`config.mk`:
```
export PLATFORM = ihp-sg13g2
export DESIGN_NAME = i_prefetch
export DESIGN_NICKNAME = d
export VERILOG_FILES = /design/src/rtl/i_prefetch.sv
export SDC_FILE = /design/constraint.sdc
export NUM_CORES = 1
export LEC_CHECK = 0
export ABC_CLOCK_PERIOD_IN_PS = 3200
export BUFFER_PORTS_ARGS = -buffer_cell sg13g2_buf_2
export CAP_MARGIN = 20
export CORE_ASPECT_RATIO = 0.75
export CORE_MARGIN = 17
export CORE_UTILIZATION = 45
export DETAILED_ROUTE_END_ITERATION = 8
export PLACE_DENSITY = 0.62
export SYNTH_ARGS = -nofsm -noshare
export SYNTH_HDL_FRONTEND = slang
export SYNTH_SLANG_ARGS = --single-unit
```
`constraint.sdc`:
```
create_clock -name clk -period 3.2 [get_ports clk]
set_clock_uncertainty 0.05 [all_clocks]
set_input_delay 0.96 -clock clk [delete_from_list [all_inputs] [get_ports clk]]
set_output_delay 0.96 -clock clk [all_outputs]
set_load 0.03 [all_outputs]
```
`src/rtl/i_prefetch.sv`:
```
// Instruction prefetch buffer: single-outstanding fetches into a small FIFO of
// {instruction, pc+4} pairs, flushed on a decode redirect.
module i_prefetch #(
    parameter int          DEPTH    = 4,
    parameter logic [31:0] RESET_PC = 32'h0000_0000
) (
    input  logic                     clk,
    input  logic                     rst_n,
    output logic                     mem_req,
    output logic [31:0]              mem_addr,
    input  logic                     mem_ack,
    input  logic [31:0]              mem_rdata,
    input  logic                     redirect,
    input  logic [31:0]              target,
    input  logic                     stall,
    output logic                     instr_valid,
    output logic [31:0]              instr,
    output logic [31:0]              pc_plus_four,
    output logic [$clog2(DEPTH):0]   count
);

    localparam int             AW      = $clog2(DEPTH);
    localparam logic [AW:0]    DEPTH_C = (AW+1)'(DEPTH);

    typedef enum logic [1:0] {IDLE, REQ, WAIT, DISCARD} state_t;

    state_t         state;
    logic [31:0]    fetch_pc;
    logic [AW-1:0]  wr_ptr;
    logic [AW-1:0]  rd_ptr;
    logic [31:0]    fifo_instr [DEPTH];
    logic [31:0]    fifo_pc4   [DEPTH];
    logic           push;
    logic           pop;

    // Redirect wins over both push and pop in the cycle it is seen.
    assign push = (state == WAIT) && mem_ack && !redirect;
    assign pop  = instr_valid && !stall && !redirect;

    assign mem_req      = (state == REQ);
    assign mem_addr     = fetch_pc;
    assign instr_valid  = (count != '0);
    assign instr        = instr_valid ? fifo_instr[rd_ptr] : '0;
    assign pc_plus_four = instr_valid ? fifo_pc4[rd_ptr]   : '0;

    always_ff @(posedge clk or negedge rst_n) begin
        if (!rst_n) begin
            state    <= IDLE;
            fetch_pc <= RESET_PC;
        end else begin
            case (state)
                IDLE: begin
                    if (redirect)              fetch_pc <= target;
                    else if (count < DEPTH_C)  state    <= REQ;
                end
                REQ: begin
                    if (redirect) begin
                        fetch_pc <= target;
                        state    <= DISCARD;
                    end else begin
                        state    <= WAIT;
                    end
                end
                WAIT: begin
                    if (mem_ack) begin
                        fetch_pc <= redirect ? target : fetch_pc + 32'd4;
                        state    <= IDLE;
                    end else if (redirect) begin
                        fetch_pc <= target;
                        state    <= DISCARD;
                    end
                end
                DISCARD: begin
                    // The in-flight word belongs to the old stream; swallow its ack.
                    if (redirect) fetch_pc <= target;
                    if (mem_ack)  state    <= IDLE;
                end
                default: state <= IDLE;
            endcase
        end
    end

    always_ff @(posedge clk or negedge rst_n) begin
        if (!rst_n) begin
            wr_ptr <= '0;
            rd_ptr <= '0;
            count  <= '0;
        end else if (redirect) begin
            wr_ptr <= '0;
            rd_ptr <= '0;
            count  <= '0;
        end else begin
            if (push) wr_ptr <= wr_ptr + 1'b1;
            if (pop)  rd_ptr <= rd_ptr + 1'b1;
            case ({push, pop})
                2'b10:   count <= count + 1'b1;
                2'b01:   count <= count - 1'b1;
                default: count <= count;
            endcase
        end
    end

    // Storage needs no reset: the head is masked while the FIFO is empty.
    always_ff @(posedge clk) begin
        if (push) begin
            fifo_instr[wr_ptr] <= mem_rdata;
            fifo_pc4[wr_ptr]   <= fetch_pc + 32'd4;
        end
    end

endmodule

```
==> impl_metrics.env, run 1 <==
export IMPL_path_class="reg2out"
export IMPL_placementRows=54
export IMPL_crit_path_end_kind="output pin"
export IMPL_highest_layer="Metal4"
export IMPL_p_int_uw=9440
export IMPL_grt_pass1_vias=10500
export IMPL_overflow=0
export IMPL_worst_pin_slew_ps=559
export IMPL_ys_ff_latch=297
export IMPL_synth_cell_types=32
export IMPL_wl_metal3_um=24500
export IMPL_p_seq_share_pct=54.6
export IMPL_dp_hpwl_um=37300
export IMPL_cts_clk_slew_worst_paths_ps=20
export IMPL_switching_share_pct=20.4
export IMPL_cts_resized=0
export IMPL_clkPwrFrac_pct=26.6
export IMPL_total_leakage_power_uw=1.76
export IMPL_cts_setup_buffers=0
export IMPL_numPortBuffers=169
export IMPL_ant_nets=0
export IMPL_htree_num_levels=3
export IMPL_antenna_found_initial=0
export IMPL_final_area_um2=31200
export IMPL_grt_max_degree=9
export IMPL_worstHoldPathType="reg2reg"
export IMPL_numCtsBuffers=47
export IMPL_ir_worst_vdd_v=0.00635
export IMPL_finalPower_uw=11900
export IMPL_final_nets=1731
export IMPL_final_setup_tns_ps=0
export IMPL_dp_cells=1613
export IMPL_dpl_instance_area_um2=29100
export IMPL_ctsHoldBuffers=0
export IMPL_drcViolationCount=0
export IMPL_pwr_density_cell_nw_per_um2=381
export IMPL_avgViaCountPerCell=5.66
export IMPL_track_usage_pct=8.33
export IMPL_routed_via_count=9415
export IMPL_critPathRequiredTime_ps=2190
export IMPL_drv_cap=0
export IMPL_critPathMaxFanout=8
export IMPL_min_period_ps=2720
export IMPL_rsz0062_at_grt="no"
export IMPL_synth_area_um2=25700
export IMPL_fin_cells=1664
export IMPL_drive_gt1_share_pct=14.3
export IMPL_cts_buffer_depth=3
export IMPL_fin_crit_sh_pct=85.0
export IMPL_ys_flop_type="dfrbpq_1"
export IMPL_slew_limit_headroom_pct=77.7
export IMPL_clock_latency_ps=310
export IMPL_core_region_area_um2=56200
export IMPL_drt_metal2_wl_um=23300
export IMPL_drt_pass1_iterations=4
export IMPL_drt_wl_total_um=47900
export IMPL_finalHoldViolations=0
export IMPL_globalplace_congestion=0.554
export IMPL_final_setup_viol_count=0
export IMPL_whs_ps=233
export IMPL_synth_top_area_share_pct=56.6
export IMPL_die_w_um=310
export IMPL_root_buffer="buf_8"
export IMPL_start_util_pct=45.7
export IMPL_diodes=0
export IMPL_postSynthCellCount=1159
export IMPL_clock_fmax_mhz=368
export IMPL_metal4_length_um=137
export IMPL_switchingPower_uw=2420
export IMPL_ys_seq_area_share_pct=56.6
export IMPL_area_growth_pct=21.1
export IMPL_crit_path_start_kind="flop"
export IMPL_combPwrFrac_pct=18.8
export IMPL_avgSynthCellArea_um2=22.2
export IMPL_wire_per_inst_um=28.8
export IMPL_drt_iter0_markers=314
export IMPL_die_h_um=241
export IMPL_taps=0
export IMPL_worstPathArrival_ps=1710
export IMPL_cts_sinks=297
export IMPL_synth_top_cell_by_area="dfrbpq_1"
export IMPL_io_pins=170
export IMPL_netlist_top_cells_area="dfrbpq_1 57%, mux2_1 9.9%, mux4_1 9.5%"
export IMPL_drv_fanout=0
export IMPL_cts_tree="built"
export IMPL_status="completed"
export IMPL_yosys_warnings=1
export IMPL_design_die_area_um2=74700
export IMPL_slew_viol_final=0
export IMPL_grt_pass1_wl_um=73700
metal layers:
| metal | vias up | track usage [%] |
|---|---|---|
| Metal5 | - | 0 |
| Metal4 | 0 | 0 |
| Metal3 | 28 | 15.5 |
| Metal2 | 4279 | 18.0 |
| Metal1 | 5108 | - |
cell usage after synthesis (12+ instances only):
cell	n
nand4_1	20
xor2_1	45
mux2_1	140
a21oi_1	114
nor2_1	129
o21ai_1	36
buf_2	46
nand2_1	56
buf_1	42
dfrbpq_1	297
xnor2_1	19
nor2b_1	70
mux4_1	64
buf_8	12
nand3_1	27
worst paths after layout:
kind	endpoint	from	cells after the start	slack, ps
max	instr[21]	rd_ptr[0]$_DFFE_PN0P_	5	480
min	fifo_pc4[1][2]$_DFFE_PP_	fifo_pc4[1][2]$_DFFE_PP_	2	230
max reg2reg	fifo_pc4[3][22]$_DFFE_PP_	mem_addr[3]$_DFF_PN0_	7	1190
min reg2reg	fifo_pc4[1][2]$_DFFE_PP_	fifo_pc4[1][2]$_DFFE_PP_	2	230
max in group asynchronous	mem_addr[14]$_DFF_PN0_	rst_n	4	1570
min in group asynchronous	mem_addr[25]$_DFF_PN0_	rst_n	1	850
through the flow:
step | utilization, % | worst slack (ps)
after floorplan | - | 1100
after global placement | 51.7 | 447
after detailed placement | 51.7 | 363
after CTS | 55.4 | 410
after global routing | 55.4 | 319
final | 55.4 | 480
cell families after synthesis:
group           share of synthesized area, %
buf+inv                                 4.18
simple gates                            10.9
other cells                           0.0282
xor+xnor                                3.61
compound gates                          5.40
flops                                   56.6
mux                                     19.4
worst max-delay path: stages, from the launching register on:
cell,delay [ps]
dfrbpq_1,250
buf_2,210
buf_1,390
mux4_1,260
nor2b_1,130
buf_2,150
flip-flops by register name, indices dropped and copies added (netlist names):
name	cells
rd_ptr	2
fifo_instr	128
state	2
fifo_pc4	128
count	3
wr_ptr	2
mem_addr	32
placed cells by master (no fill, tap or decap), types with 41 or more instances in the layout:
master / Yosys / routed
nand2_1: 56 / 56
a21oi_1: 114 / 114
buf_2: 46 / 180
buf_16: 0 / 41
xor2_1: 45 / 45
mux4_1: 64 / 64
nor2b_1: 70 / 70
tiehi: 1 / 256
buf_1: 42 / 119
mux2_1: 140 / 140
dfrbpq_1: 297 / 297
nor2_1: 129 / 129
cell type report:
cell class	count	area, um^2
Clock buffer	50	2070
Clock inverter	1	5.44
Fill cell	2958	25100
Inverter	5	27.2
Multi-Input combinational cell	753	10100
Sequential cell	297	14500
Tie cell	256	1860
Timing Repair Buffer	302	2560
power by group through the flow:
| stage | clock, uW | combinational [uW] | sequential [uW] |
|---|---|---|---|
| after floorplan | 0 | 1690 | 6430 |
| after global placement | 0 | 2230 | 6510 |
| after detailed placement | 0 | 2260 | 6520 |
| after CTS | 3190 | 2270 | 6480 |
| after global routing | 3320 | 2440 | 6540 |
| final | 3150 | 2230 | 6480 |
No activity file was read; power rests on OpenSTA's default activity.
==> inputs of run 2 (changes only) <==
Settings changed: CTS_BUF_LIST set to sg13g2_buf_2.
==> run 2 against run 1 <==
The flow now finishes with violations (max-fanout violations). Clock power down 51%. Non-clock buffer count unchanged. Critical path depth unchanged. First-iteration DRC count up 0.64%. Global-route usage up 0.12 points. Register-to-register slack worse by 30 ps. Sequential share of layout area up 1.6 points. Routed wire length up 1.2%. Combinational power about the same. Sequential power down 0.6%. Largest power group unchanged.
==> impl_metrics.env, run 2 (synthesis results as in run 1) <==
export IMPL_drv_fanout=1
export IMPL_pre_cts_ws_ps=363
export IMPL_routed_via_count=9595
export IMPL_drv_cap=0
export IMPL_diodes=0
export IMPL_start_util_pct=45.7
export IMPL_io_pins=170
export IMPL_drt_iter0_markers=316
export IMPL_ant_nets=0
export IMPL_antenna_found_initial=1
export IMPL_die_h_um=241
export IMPL_clock_fmax_mhz=343
export IMPL_finalHoldViolations=0
export IMPL_placementRows=54
export IMPL_track_usage_pct=8.45
export IMPL_mostFrequentLayoutCell="dfrbpq_1"
export IMPL_final_cell_mix="297 x dfrbpq_1, 277 x buf_2, 256 x tiehi"
export IMPL_final_area_um2=30100
export IMPL_final_setup_viol_count=0
export IMPL_reg2reg_slack_ps=1160
export IMPL_total_leakage_power_uw=1.78
export IMPL_drt_pass1_iterations=4
export IMPL_ff2ff_path_depth=8
export IMPL_drcViolationCount=0
export IMPL_crit_path_start_kind="flop"
export IMPL_design_die_area_um2=74700
export IMPL_hold_path_startpoint="fifo_pc4[1][2]$_DFFE_PP_"
export IMPL_critPathMaxFanout=8
export IMPL_finalPower_uw=10200
export IMPL_grt_pass1_wl_um=74700
export IMPL_cts_sinks=297
export IMPL_whs_ps=241
export IMPL_globalplace_congestion=0.554
export IMPL_ctsHoldBuffers=0
export IMPL_numPortBuffers=169
export IMPL_cts_setup_buffers=0
export IMPL_cts_resized=0
export IMPL_wire_per_inst_um=27.9
export IMPL_worstPathArrival_ps=1900
export IMPL_worstHoldPathType="reg2reg"
export IMPL_min_period_ps=2910
export IMPL_dp_hpwl_um=37300
export IMPL_grt_pass1_vias=10800
export IMPL_r2r_end="fifo_pc4[2][10]$_DFFE_PP_"
export IMPL_core_region_area_um2=56200
export IMPL_fin_crit_sh_pct=91.1
export IMPL_final_setup_tns_ps=0
export IMPL_final_nets=1769
export IMPL_fillers=3075
export IMPL_clock_latency_ps=510
export IMPL_slew_viol_final=0
export IMPL_fin_ws_ps=286
export IMPL_avgViaCountPerCell=5.52
export IMPL_path_class="reg2out"
export IMPL_slew_limit_headroom_pct=79.4
export IMPL_violations="max-fanout violations"
export IMPL_cts_tree="built"
export IMPL_drt_wl_total_um=48500
export IMPL_crit_path_end_kind="output pin"
export IMPL_dpl_instance_area_um2=29100
export IMPL_cts_clk_slew_worst_paths_ps=60
export IMPL_ir_worst_vdd_v=0.00513
export IMPL_critPathRequiredTime_ps=2190
export IMPL_pwr_density_cell_nw_per_um2=339
export IMPL_drive_gt1_share_pct=16.5
export IMPL_htree_num_levels=4
export IMPL_root_buffer="buf_2"
export IMPL_die_w_um=310
export IMPL_numCtsBuffers=85
export IMPL_cts_buffer_depth=3
export IMPL_worst_pin_slew_ps=516
export IMPL_rsz0062_at_grt="no"
export IMPL_grt_max_degree=17
export IMPL_area_growth_pct=17.1
export IMPL_r2r_start="state[1]$_DFFE_PN0P_"
export IMPL_min_to="fifo_pc4[1][2]$_DFFE_PP_"
export IMPL_min_path_cells=2
export IMPL_overflow=0
export IMPL_taps=0
export IMPL_status="complete, but fails checks"
-- run 2: final cells by class --
cell class	count	area [um^2]	area share, %
sequential	297	14500	48.3
multi-input combinational	753	10100	33.5
tie	256	1860	6.17
inverter	5	27.2	0.0904
clock inverter	27	151	0.500
timing repair buffer	302	2560	8.50
clock buffer	97	880	2.92
-- run 2: through the flow --
| step | utilization (%) | std cells |
|---|---|---|
| 2_1_floorplan | - | 1414 |
| 3_3_place_gp | 51.7 | 1613 |
| 3_5_place_dp | 51.7 | 1613 |
| 4_1_cts | 53.5 | 1737 |
| 5_1_grt | 53.5 | 1737 |
| 6_report | 53.5 | 1737 |
-- run 2: worst max path at each step --
stage,startpoint,end,slack (ps),depth (start not counted)
after CTS,rd_ptr[0]$_DFFE_PN0P_,instr[22],220,5
final,rd_ptr[0]$_DFFE_PN0P_,instr[21],290,5
after global placement,mem_ack,fifo_instr[2][29]$_DFFE_PP_,450,7
after floorplan,rd_ptr[0]$_DFFE_PN0P_,pc_plus_four[22],1100,5
after detailed placement,mem_ack,fifo_instr[2][29]$_DFFE_PP_,360,7
after global routing,rd_ptr[0]$_DFFE_PN0P_,instr[14],60,5
-- run 2: layer usage --
layer / up-vias / GRT usage [%] / wire, um
Metal5: - / 0 / 0
Metal2: 4359 / 18.4 / 23600
Metal3: 44 / 15.6 / 24700
Metal1: 5192 / - / -
Metal4: 0 / 0 / 220
-- run 2: report_power, final --
group          total, uW  switching (uW)  internal, uW
Sequential          6440             319          6120
Combinational       2230            1020          1220
Clock               1540             924           617
-- run 2: critical path: stages (launching register included) --
cell and delay (ps):
dfrbpq_1 260, buf_2 200, buf_1 400, mux4_1 270, nor2b_1 130, buf_2 150
==> inputs of run 3 (changes only) <==
Settings changed: MAX_ROUTING_LAYER set to Metal4.
==> run 3 against run 2 <==
The flow still finishes with violations (max-fanout violations). Highest routed layer unchanged. Maximum frequency down 0.53%. Critical path depth unchanged. Sequential share of layout area unchanged. Register-to-register slack about the same.
==> impl_metrics.env, run 3 (synthesis results as in run 1) <==
export IMPL_status="complete, but fails checks"
export IMPL_violations="max-fanout violations"
export IMPL_ir_worst_vdd_v=0.00512
export IMPL_numPortBuffers=169
export IMPL_critPathTopFamily="buffers and inverters"
export IMPL_total_leakage_power_uw=1.78
export IMPL_ff2ff_path_depth=6
export IMPL_clock_latency_ps=510
export IMPL_mostFrequentLayoutCell="dfrbpq_1"
export IMPL_whs_ps=241
export IMPL_drv_fanout=1
export IMPL_track_usage_pct=11.7
export IMPL_grt_pass1_vias=10800
export IMPL_taps=0
export IMPL_fin_cells=1737
export IMPL_cts_sinks=297
export IMPL_cpMostUsedCell="buf_2"
export IMPL_cts_resized=0
export IMPL_start_util_pct=45.7
export IMPL_drt_iter0_markers=267
export IMPL_cts_buffer_depth=3
export IMPL_critPathMaxFanout=8
export IMPL_drcViolationCount=0
export IMPL_avgViaCountPerCell=5.51
export IMPL_die_h_um=241
export IMPL_numCtsBuffers=85
export IMPL_final_setup_viol_count=0
export IMPL_drive_gt1_share_pct=16.5
export IMPL_worstPathArrival_ps=1920
export IMPL_path_class="reg2out"
export IMPL_overflow=0
export IMPL_fillers=3075
export IMPL_slew_limit_headroom_pct=78.0
export IMPL_final_setup_tns_ps=0
export IMPL_critPathRequiredTime_ps=2190
export IMPL_crit_path_start_kind="flop"
export IMPL_r2r_start="state[1]$_DFFE_PN0P_"
export IMPL_crit_path_end_kind="output pin"
export IMPL_antenna_found_initial=0
export IMPL_metal4_length_um=210
export IMPL_routed_via_count=9563
export IMPL_min_path_cells=2
export IMPL_drt_metal2_wl_um=23600
export IMPL_die_w_um=310
export IMPL_slew_viol_final=0
export IMPL_wire_per_inst_um=27.9
export IMPL_crit_path_max_incr_delay_ps=400
export IMPL_cts_tree="built"
export IMPL_wl_metal3_um=24700
export IMPL_final_nets=1769
export IMPL_dp_hpwl_um=37300
export IMPL_htree_num_levels=4
export IMPL_grt_max_degree=17
export IMPL_min_to="fifo_pc4[1][2]$_DFFE_PP_"
export IMPL_fin_crit_sh_pct=91.5
export IMPL_pwr_density_cell_nw_per_um2=339
export IMPL_diodes=0
export IMPL_finalHoldViolations=0
export IMPL_drt_pass1_iterations=5
export IMPL_grt_pass1_wl_um=74800
export IMPL_drv_cap=0
export IMPL_placementRows=54
export IMPL_ant_nets=0
export IMPL_clock_fmax_mhz=341
export IMPL_dp_cells=1613
export IMPL_core_region_area_um2=56200
export IMPL_highest_layer="Metal4"
export IMPL_worstHoldPathType="reg2reg"
export IMPL_cts_setup_buffers=0
export IMPL_globalplace_congestion=0.694
export IMPL_cts_clk_slew_worst_paths_ps=50
export IMPL_drt_wl_total_um=48500
export IMPL_design_die_area_um2=74700
export IMPL_path_cells="buf_2, buf_1, mux4_1, nor2b_1, buf_2"
export IMPL_worst_path_buf_inv=3
export IMPL_hold_path_startpoint="fifo_pc4[1][2]$_DFFE_PP_"
export IMPL_r2r_end="fifo_instr[2][23]$_DFFE_PP_"
export IMPL_final_cell_mix="297 x dfrbpq_1, 277 x buf_2, 256 x tiehi"
export IMPL_ctsHoldBuffers=0
export IMPL_rsz0062_at_grt="no"
export IMPL_io_pins=170
export IMPL_crit_path_top_delay_cell="buf_1"
export IMPL_area_growth_pct=17.1
export IMPL_root_buffer="buf_2"
export IMPL_min_period_ps=2930
export IMPL_reg2reg_slack_ps=1160
export IMPL_worst_pin_slew_ps=552
## run 3: layout make-up
class,instances,area [um^2],area share [%]
flip-flops and latches,297,14500,48.3
multi-input cells,753,10100,33.5
repair buffers,302,2560,8.50
tie cells,256,1860,6.17
clock buffers,97,880,2.92
clock inverters,27,151,0.500
inverters,5,27.2,0.0904
## run 3: worst max path at each step
stage                     startpoint                     endpoint  slack, ps  cells past startpoint
5_1_grt        rd_ptr[0]$_DFFE_PN0P_                    instr[14]         70                      5
6_report       rd_ptr[0]$_DFFE_PN0P_                    instr[21]        270                      5
2_1_floorplan  rd_ptr[0]$_DFFE_PN0P_             pc_plus_four[22]       1100                      5
3_5_place_dp                 mem_ack  fifo_instr[2][29]$_DFFE_PP_        360                      7
3_3_place_gp                 mem_ack  fifo_instr[2][29]$_DFFE_PP_        450                      7
4_1_cts        rd_ptr[0]$_DFFE_PN0P_                    instr[22]        220                      5
## run 3: worst min-delay path: cells and delay by family, from the launching register on
| kind | cells | cell delay, ps |
|---|---|---|
| and+or+nand+nor | 1 | 30 |
| DFF | 1 | 190 |
| AOI/OAI and AO/OA | 1 | 40 |
## run 3: metal layers
layer	vias up	GRT usage, %
Metal4	0	0
Metal1	5196	-
Metal5	-	-
Metal2	4327	18.3
Metal3	40	15.7
## run 3: per-stage QoR
step                      setup WS (ps)  power (uW)  instance area [um^2]  util, %
after floorplan                    1100        8120                 27600        -
after global placement              447        8750                 29100     51.7
after detailed placement            363        8790                 29100     51.7
after CTS                           218       10300                 30100     53.5
after global routing               66.8       10700                 30100     53.5
final                               271       10200                 30100     53.5
## run 3: report_power, final
group,switching [uW],internal (uW),total (uW)
sequential,315,6120,6440
clock,922,618,1540
combinational,1020,1220,2230
total,2250,7960,10200
